**src/rtl/wshbn_slave_bridge_pkg.sv**
```systemverilog
// Shared types and constants for the CPU-bus to Wishbone slave bridge.
package wshbn_bridge_pkg;

  typedef enum logic [1:0] {
    IDLE = 2'd0,
    BUS  = 2'd1,
    DONE = 2'd2
  } wshbn_state_t;

  // Only whole-word accesses are generated on the peripheral bus.
  localparam logic [3:0] WB_SEL_WORD = 4'hF;

  // The CPU side carries word addresses; Wishbone carries byte addresses.
  function automatic logic [31:0] word_to_byte_addr(input logic [29:0] word_addr);
    return {word_addr, 2'b00};
  endfunction

endpackage

```
**src/rtl/wshbn_slave_bridge_if.sv**
```systemverilog
// Bundles the CPU-side request bus and the Wishbone master port of the bridge.
// The slave modport is the bridge's view (responder on the CPU bus, initiator
// on Wishbone); the master modport is the view of the surrounding system.
interface wshbn_slave_bridge_if;

  logic        wshbn_rd;
  logic        wshbn_wr;
  logic [29:0] wshbn_addr_i;
  logic [31:0] wshbn_data_i;
  logic [31:0] wshbn_data_o;
  logic        wshbn_busy;
  logic        wshbn_data_av;
  logic        bus_err_o;

  logic        wb_cyc_o;
  logic        wb_stb_o;
  logic        wb_we_o;
  logic [31:0] wb_adr_o;
  logic [3:0]  wb_sel_o;
  logic [31:0] wb_dat_o;
  logic [31:0] wb_dat_i;
  logic        wb_ack_i;
  logic        wb_err_i;

  modport slave (
    input  wshbn_rd, wshbn_wr, wshbn_addr_i, wshbn_data_i,
    output wshbn_data_o, wshbn_busy, wshbn_data_av, bus_err_o,
    output wb_cyc_o, wb_stb_o, wb_we_o, wb_adr_o, wb_sel_o, wb_dat_o,
    input  wb_dat_i, wb_ack_i, wb_err_i
  );

  modport master (
    output wshbn_rd, wshbn_wr, wshbn_addr_i, wshbn_data_i,
    input  wshbn_data_o, wshbn_busy, wshbn_data_av, bus_err_o,
    input  wb_cyc_o, wb_stb_o, wb_we_o, wb_adr_o, wb_sel_o, wb_dat_o,
    output wb_dat_i, wb_ack_i, wb_err_i
  );

endinterface

```
**src/rtl/wshbn_slave_bridge_timeout_cnt.sv**
```systemverilog
// Counts cycles spent waiting on the peripheral and flags the abort point.
// The count saturates at the limit instead of wrapping; the bridge leaves
// the bus cycle when expired is seen, so the counter never needs to run past it.
module wshbn_timeout_cnt #(
  parameter int TIMEOUT_CYC = 255
) (
  input  logic clk,
  input  logic rst,
  input  logic clr,
  input  logic en,
  output logic expired
);

  // A zero limit disables the timeout; keep a legal 1-bit counter in that case.
  localparam int CW    = (TIMEOUT_CYC > 0) ? $clog2(TIMEOUT_CYC + 1) : 1;
  localparam int LIMIT = (TIMEOUT_CYC > 0) ? (TIMEOUT_CYC - 1) : 0;
  localparam logic [CW-1:0] LIMIT_CNT = LIMIT[CW-1:0];

  logic [CW-1:0] count;

  // Wait-cycle counter: cleared when a bus cycle starts, advances while it runs.
  always_ff @(posedge clk) begin
    if (!rst) begin
      count <= '0;
    end else if (clr) begin
      count <= '0;
    end else if (en && !expired) begin
      count <= count + CW'(1);
    end else begin
      count <= count;
    end
  end

  // Expiry fires on the last permitted bus cycle so the abort takes effect at its end.
  always_comb begin
    if (TIMEOUT_CYC != 0) begin
      expired = (count == LIMIT_CNT);
    end else begin
      expired = 1'b0;
    end
  end

endmodule

```
**src/rtl/wshbn_slave_bridge.sv**
```systemverilog
// Turns each CPU-side rd/wr request into one Wishbone classic single cycle,
// returning read data with a one-cycle data_av strobe and flagging errors.
module wshbn_slave_bridge #(
  parameter int          TIMEOUT_CYC = 255,
  parameter logic [31:0] ERR_DATA    = 32'hFFFF_FFFF
) (
  input logic             clk,
  input logic             rst,
  wshbn_slave_bridge_if.slave bus
);

  import wshbn_bridge_pkg::*;

  wshbn_state_t state;
  wshbn_state_t state_nxt;
  logic         accept;
  logic         capture;
  logic         fail;
  logic         expired;
  logic         cnt_en;

  wshbn_timeout_cnt #(
    .TIMEOUT_CYC(TIMEOUT_CYC)
  ) u_timeout (
    .clk     (clk),
    .rst     (rst),
    .clr     (accept),
    .en      (cnt_en),
    .expired (expired)
  );

  // Next-state decode; an error response beats a simultaneous ack.
  always_comb begin
    state_nxt = state;
    accept    = 1'b0;
    capture   = 1'b0;
    fail      = 1'b0;
    cnt_en    = (state == BUS);
    case (state)
      IDLE: begin
        if (bus.wshbn_rd ^ bus.wshbn_wr) begin
          accept    = 1'b1;
          state_nxt = BUS;
        end else begin
          state_nxt = IDLE;
        end
      end
      BUS: begin
        if (bus.wb_err_i || expired) begin
          fail      = 1'b1;
          state_nxt = DONE;
        end else if (bus.wb_ack_i) begin
          capture   = 1'b1;
          state_nxt = DONE;
        end else begin
          state_nxt = BUS;
        end
      end
      DONE: begin
        state_nxt = IDLE;
      end
      default: begin
        state_nxt = IDLE;
      end
    endcase
  end

  // State register and the control strobes, all derived from the next state so they are registered.
  always_ff @(posedge clk) begin
    if (!rst) begin
      state             <= IDLE;
      bus.wb_cyc_o      <= 1'b0;
      bus.wb_stb_o      <= 1'b0;
      bus.wshbn_busy    <= 1'b0;
      bus.wshbn_data_av <= 1'b0;
      bus.bus_err_o     <= 1'b0;
    end else begin
      state             <= state_nxt;
      bus.wb_cyc_o      <= (state_nxt == BUS);
      bus.wb_stb_o      <= (state_nxt == BUS);
      bus.wshbn_busy    <= (state_nxt != IDLE);
      bus.wshbn_data_av <= (state_nxt == DONE);
      bus.bus_err_o     <= fail;
    end
  end

  // Request latches (held for the whole bus cycle) and the read-data return register.
  always_ff @(posedge clk) begin
    if (!rst) begin
      bus.wb_we_o      <= 1'b0;
      bus.wb_adr_o     <= 32'h0000_0000;
      bus.wb_dat_o     <= 32'h0000_0000;
      bus.wb_sel_o     <= WB_SEL_WORD;
      bus.wshbn_data_o <= 32'h0000_0000;
    end else begin
      bus.wb_sel_o <= WB_SEL_WORD;
      if (accept) begin
        bus.wb_we_o  <= bus.wshbn_wr;
        bus.wb_adr_o <= word_to_byte_addr(bus.wshbn_addr_i);
        bus.wb_dat_o <= bus.wshbn_data_i;
      end
      // Writes never disturb the last read value.
      if (capture && !bus.wb_we_o) begin
        bus.wshbn_data_o <= bus.wb_dat_i;
      end else if (fail && !bus.wb_we_o) begin
        bus.wshbn_data_o <= ERR_DATA;
      end
    end
  end

endmodule
```
**src/flat_wrapper.sv**
```systemverilog
// flat-port wrapper written by rule: the top's interface ports become plain ports
module wshbn_slave_bridge_flat import wshbn_bridge_pkg::*;
#(
  parameter int          TIMEOUT_CYC = 255,
  parameter logic [31:0] ERR_DATA    = 32'hFFFF_FFFF
)
  (clk, rst, bus_wshbn_rd, bus_wshbn_wr, bus_wshbn_addr_i, bus_wshbn_data_i, bus_wshbn_data_o, bus_wshbn_busy, bus_wshbn_data_av, bus_bus_err_o, bus_wb_cyc_o, bus_wb_stb_o, bus_wb_we_o, bus_wb_adr_o, bus_wb_sel_o, bus_wb_dat_o, bus_wb_dat_i, bus_wb_ack_i, bus_wb_err_i);
  wshbn_slave_bridge_if bus_i ();
  input logic clk;
  input logic rst;
  input wire logic [$bits(bus_i.wshbn_rd)-1:0] bus_wshbn_rd;
  input wire logic [$bits(bus_i.wshbn_wr)-1:0] bus_wshbn_wr;
  input wire logic [$bits(bus_i.wshbn_addr_i)-1:0] bus_wshbn_addr_i;
  input wire logic [$bits(bus_i.wshbn_data_i)-1:0] bus_wshbn_data_i;
  output wire logic [$bits(bus_i.wshbn_data_o)-1:0] bus_wshbn_data_o;
  output wire logic [$bits(bus_i.wshbn_busy)-1:0] bus_wshbn_busy;
  output wire logic [$bits(bus_i.wshbn_data_av)-1:0] bus_wshbn_data_av;
  output wire logic [$bits(bus_i.bus_err_o)-1:0] bus_bus_err_o;
  output wire logic [$bits(bus_i.wb_cyc_o)-1:0] bus_wb_cyc_o;
  output wire logic [$bits(bus_i.wb_stb_o)-1:0] bus_wb_stb_o;
  output wire logic [$bits(bus_i.wb_we_o)-1:0] bus_wb_we_o;
  output wire logic [$bits(bus_i.wb_adr_o)-1:0] bus_wb_adr_o;
  output wire logic [$bits(bus_i.wb_sel_o)-1:0] bus_wb_sel_o;
  output wire logic [$bits(bus_i.wb_dat_o)-1:0] bus_wb_dat_o;
  input wire logic [$bits(bus_i.wb_dat_i)-1:0] bus_wb_dat_i;
  input wire logic [$bits(bus_i.wb_ack_i)-1:0] bus_wb_ack_i;
  input wire logic [$bits(bus_i.wb_err_i)-1:0] bus_wb_err_i;
  assign bus_i.wshbn_rd = bus_wshbn_rd;
  assign bus_i.wshbn_wr = bus_wshbn_wr;
  assign bus_i.wshbn_addr_i = bus_wshbn_addr_i;
  assign bus_i.wshbn_data_i = bus_wshbn_data_i;
  assign bus_wshbn_data_o = bus_i.wshbn_data_o;
  assign bus_wshbn_busy = bus_i.wshbn_busy;
  assign bus_wshbn_data_av = bus_i.wshbn_data_av;
  assign bus_bus_err_o = bus_i.bus_err_o;
  assign bus_wb_cyc_o = bus_i.wb_cyc_o;
  assign bus_wb_stb_o = bus_i.wb_stb_o;
  assign bus_wb_we_o = bus_i.wb_we_o;
  assign bus_wb_adr_o = bus_i.wb_adr_o;
  assign bus_wb_sel_o = bus_i.wb_sel_o;
  assign bus_wb_dat_o = bus_i.wb_dat_o;
  assign bus_i.wb_dat_i = bus_wb_dat_i;
  assign bus_i.wb_ack_i = bus_wb_ack_i;
  assign bus_i.wb_err_i = bus_wb_err_i;
  wshbn_slave_bridge #(.TIMEOUT_CYC(TIMEOUT_CYC), .ERR_DATA(ERR_DATA)) u_core (.clk(clk), .rst(rst), .bus(bus_i));
endmodule
```
**config.mk**
```make
export PLATFORM = ihp-sg13g2
export DESIGN_NAME = wshbn_slave_bridge_flat
export DESIGN_NICKNAME = d
export VERILOG_FILES = /design/src/rtl/wshbn_slave_bridge_pkg.sv /design/src/rtl/wshbn_slave_bridge_if.sv /design/src/rtl/wshbn_slave_bridge_timeout_cnt.sv /design/src/rtl/wshbn_slave_bridge.sv /design/src/flat_wrapper.sv
export SDC_FILE = /design/constraint.sdc
export NUM_CORES = 1
export LEC_CHECK = 0
export BUFFER_PORTS_ARGS = -buffer_cell sg13g2_buf_2
export CORE_ASPECT_RATIO = 1.2
export CORE_MARGIN = 25
export CORE_UTILIZATION = 51
export CTS_CLUSTER_DIAMETER = 80
export DETAILED_ROUTE_END_ITERATION = 10
export PLACE_DENSITY = 0.82
export SYNTH_ARGS = -nofsm -noshare
export SYNTH_HDL_FRONTEND = slang
export SYNTH_HIERARCHICAL = 1
export SYNTH_SLANG_ARGS = --single-unit
```
**constraint.sdc**
```tcl
create_clock -name clk -period 1.5 [get_ports clk]
set_clock_uncertainty 0.15 [all_clocks]
set_input_delay 0.375 -clock clk [delete_from_list [all_inputs] [get_ports clk]]
set_output_delay 0.375 -clock clk [all_outputs]
set_load 0.02 [all_outputs]
```
==> run_summary.xml, run 1 <==
<?xml version="1.0" encoding="UTF-8"?>
<metrics>
  <group name="critical_path">
    <metric name="register_to_register_path_setup_slack" unit="ns">0.08</metric>
    <metric name="cp_data_arrival_time" unit="ns">1.41</metric>
    <metric name="cell_depth_of_the_worst_flop_to_flop_path" unit="">6</metric>
    <metric name="cp_common_cell" unit="">sg13g2_nor3_2</metric>
    <metric name="path_cells" unit="">nand4_1, nor3_2, nor3_2, or3_2, buf_1, a221oi_1</metric>
    <metric name="end_kind" unit="">flop</metric>
    <metric name="crit_slowest_cell" unit="">sg13g2_or3_2</metric>
    <metric name="crit-reg2reg-launch" unit="">u_core/u_timeout/count[6]</metric>
    <metric name="criticalPathCategory" unit="">flop to flop</metric>
    <metric name="cp_slowest_stage_delay" unit="ns">0.23</metric>
    <metric name="worst-path-max-fanout" unit="">8</metric>
    <metric name="r2r-end" unit="">u_core/bus.wshbn_data_o[2]</metric>
    <metric name="cp.required" unit="ns">1.49</metric>
    <metric name="startpoint_type" unit="">flop</metric>
  </group>
  <group name="timing">
    <metric name="finalSetupTns" unit="ns">0</metric>
    <metric name="worstMarginPinSlew" unit="ns">0.174</metric>
    <metric name="fanout_violations" unit="">1</metric>
    <metric name="fmax" unit="MHz">706</metric>
    <metric name="finalCritPeriodShare" unit="%">94.4</metric>
    <metric name="final_max_slew_viol_count" unit="">0</metric>
    <metric name="report.final.setup_viol" unit="">0</metric>
    <metric name="grt_setup_unrepaired" unit="">no</metric>
    <metric name="final_min_period" unit="ns">1.42</metric>
    <metric name="slew_headroom" unit="%">93.1</metric>
    <metric name="final-hold-violation-count" unit="">0</metric>
  </group>
  <group name="floorplanning">
    <metric name="core_area" unit="um^2">18300</metric>
    <metric name="die-area" unit="um^2">34800</metric>
    <metric name="fp-row-count" unit="">39</metric>
    <metric name="fp.dieW" unit="um">175</metric>
    <metric name="floorplan.initialDensity" unit="%">52.0</metric>
    <metric name="count_of_pins_on_the_block_boundary" unit="">206</metric>
    <metric name="die_h" unit="um">200</metric>
    <metric name="nWellTaps" unit="">0</metric>
  </group>
  <group name="clocking">
    <metric name="path_clk_slew" unit="ns">0.03</metric>
    <metric name="cts.hold.buffers_added" unit="">0</metric>
    <metric name="cts_max_level" unit="">4</metric>
    <metric name="clk_path_buf_depth" unit="">2</metric>
    <metric name="cts_tree" unit="">built</metric>
    <metric name="insertion_delay_of_the_later_clocked_pin_in_the_worst_skew_pair" unit="ns">0.29</metric>
    <metric name="cts_setup_buffers" unit="">0</metric>
    <metric name="tritoncts.num_buffers" unit="">17</metric>
    <metric name="post_cts_resized" unit="">0</metric>
    <metric name="cts_sinks" unit="">107</metric>
    <metric name="clock_tree.root_cell" unit="">sg13g2_buf_8</metric>
  </group>
  <group name="yosys">
    <metric name="synth_top_cells_by_area" unit="">sg13g2_dfrbpq_1 55%, sg13g2_mux2_1 12%, sg13g2_and2_1 12%</metric>
    <metric name="netlist_area" unit="um^2">9500</metric>
    <metric name="synth_top_area_share" unit="%">55.2</metric>
    <metric name="sequential_area_share_after_synthesis" unit="%">55.2</metric>
    <metric name="synth_seq_cells" unit="">107</metric>
    <metric name="avgSynthCellArea" unit="um^2">19.6</metric>
    <metric name="synth.largest_area_cell" unit="">sg13g2_dfrbpq_1</metric>
    <metric name="synth_warnings" unit="">5</metric>
    <metric name="synthCells" unit="">485</metric>
    <metric name="netlist-cell-type-count" unit="">32</metric>
  </group>
  <group name="route">
    <metric name="totalWireLength" unit="mm">21.9</metric>
    <metric name="drt_first_iter_violations" unit="">138</metric>
    <metric name="vias" unit="">4196</metric>
    <metric name="number_of_nets_with_antenna_violations_after_detailed_routing" unit="">0</metric>
    <metric name="drc_errors" unit="">0</metric>
    <metric name="via_per_inst" unit="">5.03</metric>
    <metric name="drtPass1Iterations" unit="">4</metric>
    <metric name="drt-wirelength-per-cell" unit="um">26.2</metric>
  </group>
  <group name="placed_design">
    <metric name="port_buffers" unit="">199</metric>
    <metric name="place_hpwl" unit="mm">18.3</metric>
    <metric name="globalplace.congestion" unit="">0.595</metric>
  </group>
  <group name="status">
    <metric name="status" unit="">finished with violations</metric>
    <metric name="violated_checks" unit="">max-fanout violations</metric>
  </group>
  <group name="power">
    <metric name="power_density" unit="nW/um^2">592</metric>
    <metric name="total_power" unit="mW">7.68</metric>
    <metric name="power.leakage" unit="nW">428</metric>
    <metric name="max-vdd-ir-drop" unit="mV">9.63</metric>
  </group>
  <group name="layout">
    <metric name="final_layout_size_suffix_gt1_share" unit="%">30.1</metric>
    <metric name="layout.nets" unit="">932</metric>
    <metric name="insertedDiodeCount" unit="">0</metric>
    <metric name="multi_input_gate_area" unit="um^2">3230</metric>
    <metric name="nFillCells" unit="">827</metric>
    <metric name="area.growth.synth_to_final" unit="%">36.5</metric>
    <metric name="seq_area" unit="um^2">5240</metric>
  </group>
  <group name="global_routing">
    <metric name="grt_start_max_net_pins" unit="">17</metric>
    <metric name="grt_first_pass_wirelength" unit="mm">32.2</metric>
    <metric name="grt_pass1_vias" unit="">4497</metric>
    <metric name="initial_antenna_violation_count" unit="">0</metric>
    <metric name="gr-usage-all-layers" unit="%">8.37</metric>
    <metric name="gr-total-overflow" unit="">0</metric>
  </group>
  <group name="hold_path">
    <metric name="timing.hold.worst.start" unit="">bus_wb_dat_i[6]</metric>
    <metric name="holdCritPathClass" unit="">input port to flop</metric>
    <metric name="min_delay_path_depth" unit="">3</metric>
    <metric name="hold_end" unit="">u_core/bus.wshbn_data_o[6]</metric>
  </group>
  <group name="run">
    <metric name="drv_cap" unit="">0</metric>
  </group>
</metrics>
## metal layers
metal / wire (um) / part of all wire (%) / global-route usage, % / up-vias
Metal1: - / - / - / 2239
Metal2: 12600 / 58 / 22.4 / 1883
Metal3: 8930 / 41 / 12.3 / 70
Metal4: 298 / 1.4 / 0 / 4
Metal5: 53 / 0.24 / 0 / -
## power by group
part / switching, mW / internal [mW]
Combinational: 0.509 / 0.516
Clock: 0.798 / 1.61
Sequential: 0.0788 / 4.17
## state kept, by name (all words and copies together) (netlist names)
register                  flops
u_core/bus.bus_err_o          1
u_core/bus.wb_adr_o          30
u_core/bus.wb_dat_o          32
u_core/bus.wb_we_o            1
u_core/bus.wshbn_busy         1
u_core/bus.wshbn_data_av      1
u_core/bus.wshbn_data_o      32
u_core/state                  1
u_core/u_timeout/count        8
## worst max-delay path, delay by kind of cell (launching register included)
family | cells | cell delay [ns]
simple gates | 4 | 0.60
flops | 1 | 0.19
compound gates | 1 | 0.17
buf+inv | 1 | 0.16
## logic make-up after synthesis
kind of cell	count (synthesis)	share of synthesized area, %
compound gates	42	5.88
buf+inv	109	10.7
other cells	3	0.229
simple gates	156	15.2
xor+xnor	4	0.611
mux	64	12.2
flops	107	55.2
## stage by stage
step           hold slack (ns)  setup slack [ns]  area (um^2)  std cells  utilization [%]
2_1_floorplan            0.160             0.114        10300        595                -
3_3_place_gp             0.140            0.0552        12200        813             66.7
3_5_place_dp             0.143            0.0200        12200        813             66.7
4_1_cts                 0.0907            0.0151        13000        835             71.0
5_1_grt                 0.0915            0.0197        13000        835             71.0
6_report                 0.110            0.0838        13000        835             71.0
## placed cells by master, fill, tap and decap left out, types with 3 or more instances in the layout
cell	synthesis	routed
sg13g2_nand3_1	4	4
sg13g2_buf_2	0	210
sg13g2_dfrbpq_1	107	107
sg13g2_a21oi_1	6	6
sg13g2_buf_8	13	16
sg13g2_buf_1	22	31
sg13g2_a221oi_1	32	32
sg13g2_buf_16	3	16
sg13g2_and2_1	125	125
sg13g2_o21ai_1	3	3
sg13g2_tiehi	2	111
sg13g2_nor2_1	9	9
sg13g2_mux2_1	64	64
sg13g2_nand2_1	3	3
sg13g2_inv_1	67	72
## cells in the mapped netlist, drive strengths merged
library cell,number
nor2,9
xnor2,2
or3,3
nand4,2
a221oi,32
nor3,2
nand2,3
a21oi,6
inv,70
tielo,1
a21o,1
nor2b,1
o21ai,3
and2,125
mux2,64
tiehi,2
buf,39
and4,3
xor2,2
dfrbpq,107
nand3,4
nand3b,1
nand2b,3
## area by class of cell
type	count	area share (%)
clock buffers	17	5.78
multi-input cells	266	24.9
repair buffers	257	19.3
inverters	70	3.09
clock inverters	5	0.210
flip-flops and latches	107	40.4
tie cells	113	6.32
## how the worst max path moves through the flow
stage,startpoint,to,cells past startpoint
after detailed placement,u_core/u_timeout/count[6],u_core/bus.wshbn_data_o[11],6
after global placement,bus_wshbn_wr,u_core/bus.wb_adr_o[12],7
after global routing,u_core/u_timeout/count[6],u_core/bus.wshbn_data_o[19],7
after floorplan,bus_wshbn_wr,u_core/u_timeout/count[6],8
final,u_core/u_timeout/count[6],u_core/bus.wshbn_data_o[2],6
after CTS,u_core/u_timeout/count[6],u_core/bus.wshbn_data_o[11],6
Power figures use the tool's default switching activity.
==> run 2: changes to the inputs <==
==> constraint.sdc (replaced) <==
create_clock -name clk -period 1.4 [get_ports clk]
set_clock_uncertainty 0.15 [all_clocks]
set_input_delay 0.35 -clock clk [delete_from_list [all_inputs] [get_ports clk]]
set_output_delay 0.35 -clock clk [all_outputs]
set_load 0.02 [all_outputs]
==> run 2 against run 1 <==
  * The flow finishes with violations (max-fanout violations, negative setup slack)
  * Clock-buffer cell count did not move
  * First-iteration DRC count rose by 140%
  * Register-to-register slack got worse by 0.08 ns
  * Sequential power rose by 7.3%
  * Utilization barely moved
  * Cell area barely moved
  * Non-clock buffer count rose by 16
  * Worst setup slack got worse by 0.085 ns
  * Clock power rose by 8%
  * Via count rose by 1.6%
  * Largest cell class unchanged
  * Largest power group unchanged
==> run_summary.xml, run 2 (synthesized netlist as in run 1, its figures left out) <==
<?xml version="1.0" encoding="UTF-8"?>
<metrics>
  <group name="placed_design">
    <metric name="globalplace.congestion" unit="">0.604</metric>
    <metric name="port_buffers" unit="">199</metric>
    <metric name="postPlaceCellArea" unit="um^2">12100</metric>
    <metric name="place_hpwl" unit="mm">18.8</metric>
    <metric name="dp_worst_setup_slack" unit="ns">-0.0382</metric>
    <metric name="place_inst" unit="">825</metric>
  </group>
  <group name="critical_path">
    <metric name="cp.required" unit="ns">1.39</metric>
    <metric name="cp_data_arrival_time" unit="ns">1.39</metric>
    <metric name="critPathTopFamily" unit="">simple AND/OR/NAND/NOR gates</metric>
    <metric name="criticalPathCategory" unit="">flop to flop</metric>
    <metric name="crit-reg2reg-launch" unit="">u_core/u_timeout/count[7]</metric>
    <metric name="crit_slowest_cell" unit="">sg13g2_or3_2</metric>
    <metric name="cp_common_cell" unit="">sg13g2_nor3_2</metric>
    <metric name="cp_slowest_stage_delay" unit="ns">0.23</metric>
    <metric name="register_to_register_path_setup_slack" unit="ns">-0.0008</metric>
    <metric name="worst-path-max-fanout" unit="">8</metric>
    <metric name="end_kind" unit="">flop</metric>
    <metric name="cell_depth_of_the_worst_flop_to_flop_path" unit="">6</metric>
    <metric name="startpoint_type" unit="">flop</metric>
    <metric name="r2r-end" unit="">u_core/bus.wshbn_data_o[12]</metric>
    <metric name="critical_path_buf_inv_count" unit="">1</metric>
    <metric name="path_cells" unit="">nand4_1, nor3_2, nor3_2, or3_2, buf_4, a221oi_1</metric>
  </group>
  <group name="clocking">
    <metric name="insertion_delay_of_the_later_clocked_pin_in_the_worst_skew_pair" unit="ns">0.29</metric>
    <metric name="clock_tree.root_cell" unit="">sg13g2_buf_8</metric>
    <metric name="cts_max_level" unit="">4</metric>
    <metric name="cts_sinks" unit="">107</metric>
    <metric name="path_clk_slew" unit="ns">0.03</metric>
    <metric name="clk_path_buf_depth" unit="">2</metric>
    <metric name="tritoncts.num_buffers" unit="">17</metric>
    <metric name="cts_tree" unit="">built</metric>
  </group>
  <group name="layout">
    <metric name="final_layout_size_suffix_gt1_share" unit="%">29.0</metric>
    <metric name="post_layout_inst_area" unit="um^2">13000</metric>
    <metric name="mostFrequentLayoutCell" unit="">sg13g2_buf_2</metric>
    <metric name="area.growth.synth_to_final" unit="%">36.4</metric>
    <metric name="largest_registers" unit="">u_core/bus.wb_dat_o: 32 flops, u_core/bus.wshbn_data_o: 32 flops, u_core/bus.wb_adr_o: 30 flops</metric>
    <metric name="mostFrequentLayoutCells" unit="">210 x sg13g2_buf_2, 125 x sg13g2_and2_1, 111 x sg13g2_tiehi, 106 x sg13g2_dfrbpq_1, 72 x sg13g2_inv_1</metric>
    <metric name="finalCoreUtilization" unit="%">71.0</metric>
    <metric name="layout.nets" unit="">948</metric>
    <metric name="nFillCells" unit="">830</metric>
    <metric name="stdcell_count" unit="">851</metric>
    <metric name="insertedDiodeCount" unit="">0</metric>
  </group>
  <group name="hold_path">
    <metric name="timing.hold.worst.start" unit="">bus_wb_dat_i[4]</metric>
    <metric name="hold_end" unit="">u_core/bus.wshbn_data_o[4]</metric>
    <metric name="min_delay_path_depth" unit="">3</metric>
    <metric name="holdCritPathClass" unit="">input port to flop</metric>
  </group>
  <group name="timing">
    <metric name="final_min_period" unit="ns">1.40</metric>
    <metric name="finalCritPeriodShare" unit="%">100</metric>
    <metric name="fanout_violations" unit="">1</metric>
    <metric name="fmax" unit="MHz">714</metric>
    <metric name="worstMarginPinSlew" unit="ns">0.171</metric>
    <metric name="slew_headroom" unit="%">93.2</metric>
    <metric name="final-hold-violation-count" unit="">0</metric>
    <metric name="grt_setup_unrepaired" unit="">yes</metric>
    <metric name="setup_ws" unit="ns">-0.000800</metric>
    <metric name="report.final.setup_viol" unit="">1</metric>
    <metric name="holdWs" unit="ns">0.0853</metric>
    <metric name="final_max_slew_viol_count" unit="">0</metric>
    <metric name="finalSetupTns" unit="ns">-0.000800</metric>
  </group>
  <group name="global_routing">
    <metric name="grt_first_pass_wirelength" unit="mm">33.2</metric>
    <metric name="gr-usage-all-layers" unit="%">8.68</metric>
    <metric name="gr-total-overflow" unit="">0</metric>
    <metric name="grt_start_max_net_pins" unit="">17</metric>
    <metric name="grt_pass1_vias" unit="">4525</metric>
    <metric name="initial_antenna_violation_count" unit="">0</metric>
  </group>
  <group name="floorplanning">
    <metric name="fp-row-count" unit="">39</metric>
    <metric name="count_of_pins_on_the_block_boundary" unit="">206</metric>
    <metric name="core_area" unit="um^2">18300</metric>
    <metric name="nWellTaps" unit="">0</metric>
    <metric name="die_h" unit="um">200</metric>
    <metric name="floorplan.initialDensity" unit="%">52.0</metric>
    <metric name="fp.dieW" unit="um">175</metric>
    <metric name="die-area" unit="um^2">34800</metric>
  </group>
  <group name="power">
    <metric name="power.switching" unit="mW">1.50</metric>
    <metric name="power.share.clock" unit="%">31.4</metric>
    <metric name="power_report.internal_total" unit="mW">6.73</metric>
    <metric name="switching_share" unit="%">18.2</metric>
    <metric name="max-vdd-ir-drop" unit="mV">12.8</metric>
    <metric name="power_frac_seq" unit="%">55.4</metric>
    <metric name="power_density" unit="nW/um^2">635</metric>
    <metric name="power.leakage" unit="nW">429</metric>
    <metric name="total_power" unit="mW">8.23</metric>
    <metric name="combinational_cell_fraction_of_total_power" unit="%">13.3</metric>
  </group>
  <group name="route">
    <metric name="totalWireLength" unit="mm">22.6</metric>
    <metric name="number_of_nets_with_antenna_violations_after_detailed_routing" unit="">0</metric>
    <metric name="drt_first_iter_violations" unit="">333</metric>
    <metric name="via_per_inst" unit="">5.01</metric>
    <metric name="drt-wirelength-per-cell" unit="um">26.6</metric>
    <metric name="vias" unit="">4265</metric>
    <metric name="drtPass1Iterations" unit="">4</metric>
    <metric name="drc_errors" unit="">0</metric>
  </group>
  <group name="status">
    <metric name="violated_checks" unit="">max-fanout violations, negative setup slack</metric>
    <metric name="status" unit="">finished with violations</metric>
  </group>
  <group name="run">
    <metric name="drv_cap" unit="">0</metric>
  </group>
</metrics>
## run 2: routing by layer
layer	up-vias	wire length, um	part of all wire, %	global-route usage (%)
Metal2	1893	12700	56	23.5
Metal4	2	758	3.3	0.233
Metal5	-	18	0.080	0
Metal1	2277	-	-	-
Metal3	93	9150	40	12.4
## run 2: layout make-up
type	count	area [um^2]	share of cell area (%)
Clock buffer	17	749	5.78
Tie cell	113	820	6.33
Timing Repair Buffer	273	2490	19.2
Inverter	70	401	3.09
Sequential cell	107	5240	40.5
Multi-Input combinational cell	266	3230	24.9
Clock inverter	5	27.2	0.210
## run 2: tightest hold or removal path, cell delays in order
cell and delay (ns):
sg13g2_buf_2 0.06, sg13g2_inv_1 0.03, sg13g2_a221oi_1 0.06
## run 2: worst max-delay path by stage
| stage | start | end | slack, ns | cells after the start |
|---|---|---|---|---|
| final | u_core/u_timeout/count[7] | u_core/bus.wshbn_data_o[12] | -0.0008 | 6 |
| after global placement | bus_wshbn_wr | u_core/bus.wb_dat_o[4] | -0.007 | 6 |
| after global routing | u_core/u_timeout/count[7] | u_core/bus.wshbn_data_o[31] | -0.07 | 7 |
| after CTS | u_core/u_timeout/count[6] | u_core/bus.wshbn_data_o[17] | 0.02 | 6 |
| after floorplan | bus_wshbn_wr | u_core/u_timeout/count[6] | 0.04 | 8 |
| after detailed placement | u_core/u_timeout/count[6] | u_core/bus.wshbn_data_o[7] | -0.04 | 6 |
## run 2: what timing repair did
item                                    in CTS  in global routing
setup buffers                                0                  4
cloned                                       0                  0
pin swaps                                    0                  7
hold buffers                                 0                  0
endpoints found under the hold margin        0                  0
gates resized for setup                      3                  8
endpoints found under the setup margin       7                 28
## run 2: power by group through the flow
stage / Clock (mW) / Sequential [mW] / Combinational (mW)
3_5_place_dp: 0 / 4.60 / 1.08
4_1_cts: 2.63 / 4.56 / 1.09
6_report: 2.58 / 4.56 / 1.09
5_1_grt: 2.74 / 4.58 / 1.17
2_1_floorplan: 0 / 4.72 / 0.553
3_3_place_gp: 0 / 4.59 / 1.05
==> run 3: changes to the inputs <==
--- a/config.mk
+++ b/config.mk
@@ -5,13 +5,14 @@
 export SDC_FILE = /design/constraint.sdc
 export NUM_CORES = 1
 export LEC_CHECK = 0
-export BUFFER_PORTS_ARGS = -buffer_cell sg13g2_buf_2
 export CORE_ASPECT_RATIO = 1.2
 export CORE_MARGIN = 25
-export CORE_UTILIZATION = 51
+export CORE_UTILIZATION = 55
 export CTS_CLUSTER_DIAMETER = 80
 export DETAILED_ROUTE_END_ITERATION = 10
-export PLACE_DENSITY = 0.82
+export DONT_BUFFER_PORTS = 1
+export MAX_ROUTING_LAYER = Metal4
+export PLACE_DENSITY = 0.74
 export SYNTH_ARGS = -nofsm -noshare
 export SYNTH_HDL_FRONTEND = slang
 export SYNTH_HIERARCHICAL = 1
==> run 3 against run 2 <==
  * The run ends with max-fanout violations unresolved
  * Flip-flop and latch count unchanged
  * Utilization down 5.1 points
  * Global-route usage up 2.3 points
  * Largest cell class unchanged
  * Clock power about the same
==> run_summary.xml, run 3 (synthesized netlist as in run 1, its figures left out) <==
<?xml version="1.0" encoding="UTF-8"?>
<metrics>
  <group name="global_routing">
    <metric name="initial_antenna_violation_count" unit="">0</metric>
    <metric name="grt_start_max_net_pins" unit="">129</metric>
    <metric name="gr-total-overflow" unit="">0</metric>
    <metric name="grt_pass1_vias" unit="">3590</metric>
    <metric name="gr-usage-all-layers" unit="%">11.0</metric>
    <metric name="grt_first_pass_wirelength" unit="mm">28.1</metric>
  </group>
  <group name="critical_path">
    <metric name="startpoint_type" unit="">flop</metric>
    <metric name="worst-path-max-fanout" unit="">8</metric>
    <metric name="cell_depth_of_the_worst_flop_to_flop_path" unit="">7</metric>
    <metric name="register_to_register_path_setup_slack" unit="ns">0.05</metric>
    <metric name="cp_data_arrival_time" unit="ns">1.35</metric>
    <metric name="cp.required" unit="ns">1.40</metric>
    <metric name="r2r-end" unit="">u_core/bus.wshbn_data_o[3]</metric>
    <metric name="criticalPathCategory" unit="">flop to flop</metric>
    <metric name="end_kind" unit="">flop</metric>
    <metric name="crit-reg2reg-launch" unit="">u_core/u_timeout/count[7]</metric>
  </group>
  <group name="clocking">
    <metric name="cts_sinks" unit="">107</metric>
    <metric name="cts_tree" unit="">built</metric>
    <metric name="clk_path_buf_depth" unit="">2</metric>
    <metric name="path_clk_slew" unit="ns">0.03</metric>
    <metric name="insertion_delay_of_the_later_clocked_pin_in_the_worst_skew_pair" unit="ns">0.29</metric>
    <metric name="tritoncts.num_buffers" unit="">17</metric>
    <metric name="clock_tree.root_cell" unit="">sg13g2_buf_8</metric>
    <metric name="cts_max_level" unit="">4</metric>
  </group>
  <group name="layout">
    <metric name="final_layout_size_suffix_gt1_share" unit="%">7.21</metric>
    <metric name="layout.nets" unit="">721</metric>
    <metric name="post_layout_inst_area" unit="um^2">11000</metric>
    <metric name="area.growth.synth_to_final" unit="%">16.0</metric>
    <metric name="insertedDiodeCount" unit="">0</metric>
    <metric name="mostFrequentLayoutCell" unit="">sg13g2_and2_1</metric>
    <metric name="largest_registers" unit="">u_core/bus.wb_dat_o: 32 flops, u_core/bus.wshbn_data_o: 32 flops, u_core/bus.wb_adr_o: 30 flops</metric>
    <metric name="mostFrequentLayoutCells" unit="">125 x sg13g2_and2_1, 111 x sg13g2_tiehi, 105 x sg13g2_dfrbpq_1, 72 x sg13g2_inv_1, 64 x sg13g2_mux2_1</metric>
  </group>
  <group name="status">
    <metric name="status" unit="">finished with violations</metric>
    <metric name="violated_checks" unit="">max-fanout violations</metric>
  </group>
  <group name="power">
    <metric name="total_power" unit="mW">7.92</metric>
    <metric name="power_density" unit="nW/um^2">719</metric>
    <metric name="max-vdd-ir-drop" unit="mV">10.2</metric>
    <metric name="power.leakage" unit="nW">432</metric>
  </group>
  <group name="floorplanning">
    <metric name="fp-row-count" unit="">37</metric>
    <metric name="core_area" unit="um^2">16700</metric>
    <metric name="floorplan.initialDensity" unit="%">56.8</metric>
    <metric name="nWellTaps" unit="">0</metric>
    <metric name="count_of_pins_on_the_block_boundary" unit="">206</metric>
    <metric name="fp.dieW" unit="um">170</metric>
    <metric name="die_h" unit="um">194</metric>
    <metric name="die-area" unit="um^2">33000</metric>
  </group>
  <group name="placed_design">
    <metric name="port_buffers" unit="">0</metric>
    <metric name="place_hpwl" unit="mm">15.7</metric>
    <metric name="postPlaceCellArea" unit="um^2">10100</metric>
    <metric name="globalplace.congestion" unit="">0.745</metric>
  </group>
  <group name="timing">
    <metric name="holdWs" unit="ns">0.0194</metric>
    <metric name="finalSetupTns" unit="ns">0</metric>
    <metric name="fanout_violations" unit="">1</metric>
    <metric name="fmax" unit="MHz">741</metric>
    <metric name="grt_setup_unrepaired" unit="">yes</metric>
    <metric name="slew_headroom" unit="%">91.9</metric>
    <metric name="final_min_period" unit="ns">1.35</metric>
    <metric name="worstMarginPinSlew" unit="ns">0.202</metric>
    <metric name="final_max_slew_viol_count" unit="">0</metric>
    <metric name="final-hold-violation-count" unit="">0</metric>
    <metric name="finalCritPeriodShare" unit="%">96.4</metric>
    <metric name="report.final.setup_viol" unit="">0</metric>
  </group>
  <group name="route">
    <metric name="vias" unit="">3400</metric>
    <metric name="drtPass1Iterations" unit="">4</metric>
    <metric name="drt-wirelength-per-cell" unit="um">30.8</metric>
    <metric name="via_per_inst" unit="">5.45</metric>
    <metric name="totalWireLength" unit="mm">19.2</metric>
    <metric name="drt_first_iter_violations" unit="">218</metric>
    <metric name="number_of_nets_with_antenna_violations_after_detailed_routing" unit="">0</metric>
    <metric name="drc_errors" unit="">0</metric>
  </group>
  <group name="hold_path">
    <metric name="timing.hold.worst.start" unit="">bus_wb_dat_i[26]</metric>
    <metric name="holdCritPathClass" unit="">input port to flop</metric>
    <metric name="min_delay_path_depth" unit="">2</metric>
    <metric name="hold_end" unit="">u_core/bus.wshbn_data_o[26]</metric>
  </group>
  <group name="run">
    <metric name="drv_cap" unit="">0</metric>
  </group>
</metrics>
==> run 3: cell types whose count changed in the layout (fill, tap and decap cells not counted) <==
cell,before,now
sg13g2_buf_2,210,6
sg13g2_buf_1,53,26
sg13g2_buf_4,4,1
sg13g2_or3_2,1,0
sg13g2_or3_1,2,3
sg13g2_dfrbpq_1,106,105
sg13g2_buf_8,7,12
sg13g2_dfrbpq_2,1,2
sg13g2_dlygate4sd3_1,0,2
==> run 3: layer usage <==
metal	global-route usage [%]	wire [um]	up-vias
Metal1	-	-	1826
Metal2	19.9	10000	1521
Metal3	12.6	8970	53
Metal4	0	228	0
Metal5	-	0	-
==> run 3: critical path, stage by stage (launching register included) <==
cell,delay [ns]
sg13g2_dfrbpq_1,0.18
sg13g2_nand4_1,0.18
sg13g2_nor3_2,0.13
sg13g2_nor3_2,0.07
sg13g2_or3_1,0.16
sg13g2_buf_8,0.10
sg13g2_buf_2,0.09
sg13g2_a221oi_1,0.15
==> run 3: how the worst max path moves through the flow <==
stage,startpoint,end,slack [ns]
finish,u_core/u_timeout/count[7],u_core/bus.wshbn_data_o[3],0.05
global route,u_core/u_timeout/count[7],u_core/bus.wshbn_data_o[14],-0.03
CTS,u_core/u_timeout/count[6],u_core/bus.wshbn_data_o[28],0.04
detailed placement,u_core/u_timeout/count[6],u_core/bus.wshbn_data_o[18],-0.008
global placement,u_core/u_timeout/count[6],u_core/bus.wshbn_data_o[20],0.04
floorplan,bus_wshbn_wr,u_core/u_timeout/count[6],0.04
==> run 3: final cells by class <==
type	instances	area (um^2)
tie	113	820
inverter	70	401
sequential	107	5250
fill	770	5690
clock inverter	5	27.2
multi-input combinational	266	3230
timing repair buffer	46	550
clock buffer	17	749
==> run 3: report_power, final <==
part	switching [mW]	internal, mW
clock network	0.842	1.72
registers	0.275	4.48
logic	0.256	0.354
total	1.37	6.55
==> run 3: stage by stage <==
step	setup slack (ns)	util, %	std cells
2_1_floorplan	0.0388	-	595
3_3_place_gp	0.0448	60.7	597
3_5_place_dp	-0.00778	60.7	597
4_1_cts	0.0449	65.5	620
5_1_grt	-0.0330	65.9	624
6_report	0.0510	65.9	624
==> run 3: repair_timing <==
action | in CTS | in global routing
pin swaps | 0 | 5
hold buffers | 1 | 1
setup buffers | 0 | 3
resized for setup | 2 | 9
endpoints found under the hold margin | 1 | 1
endpoints found under the setup margin | 22 | 24
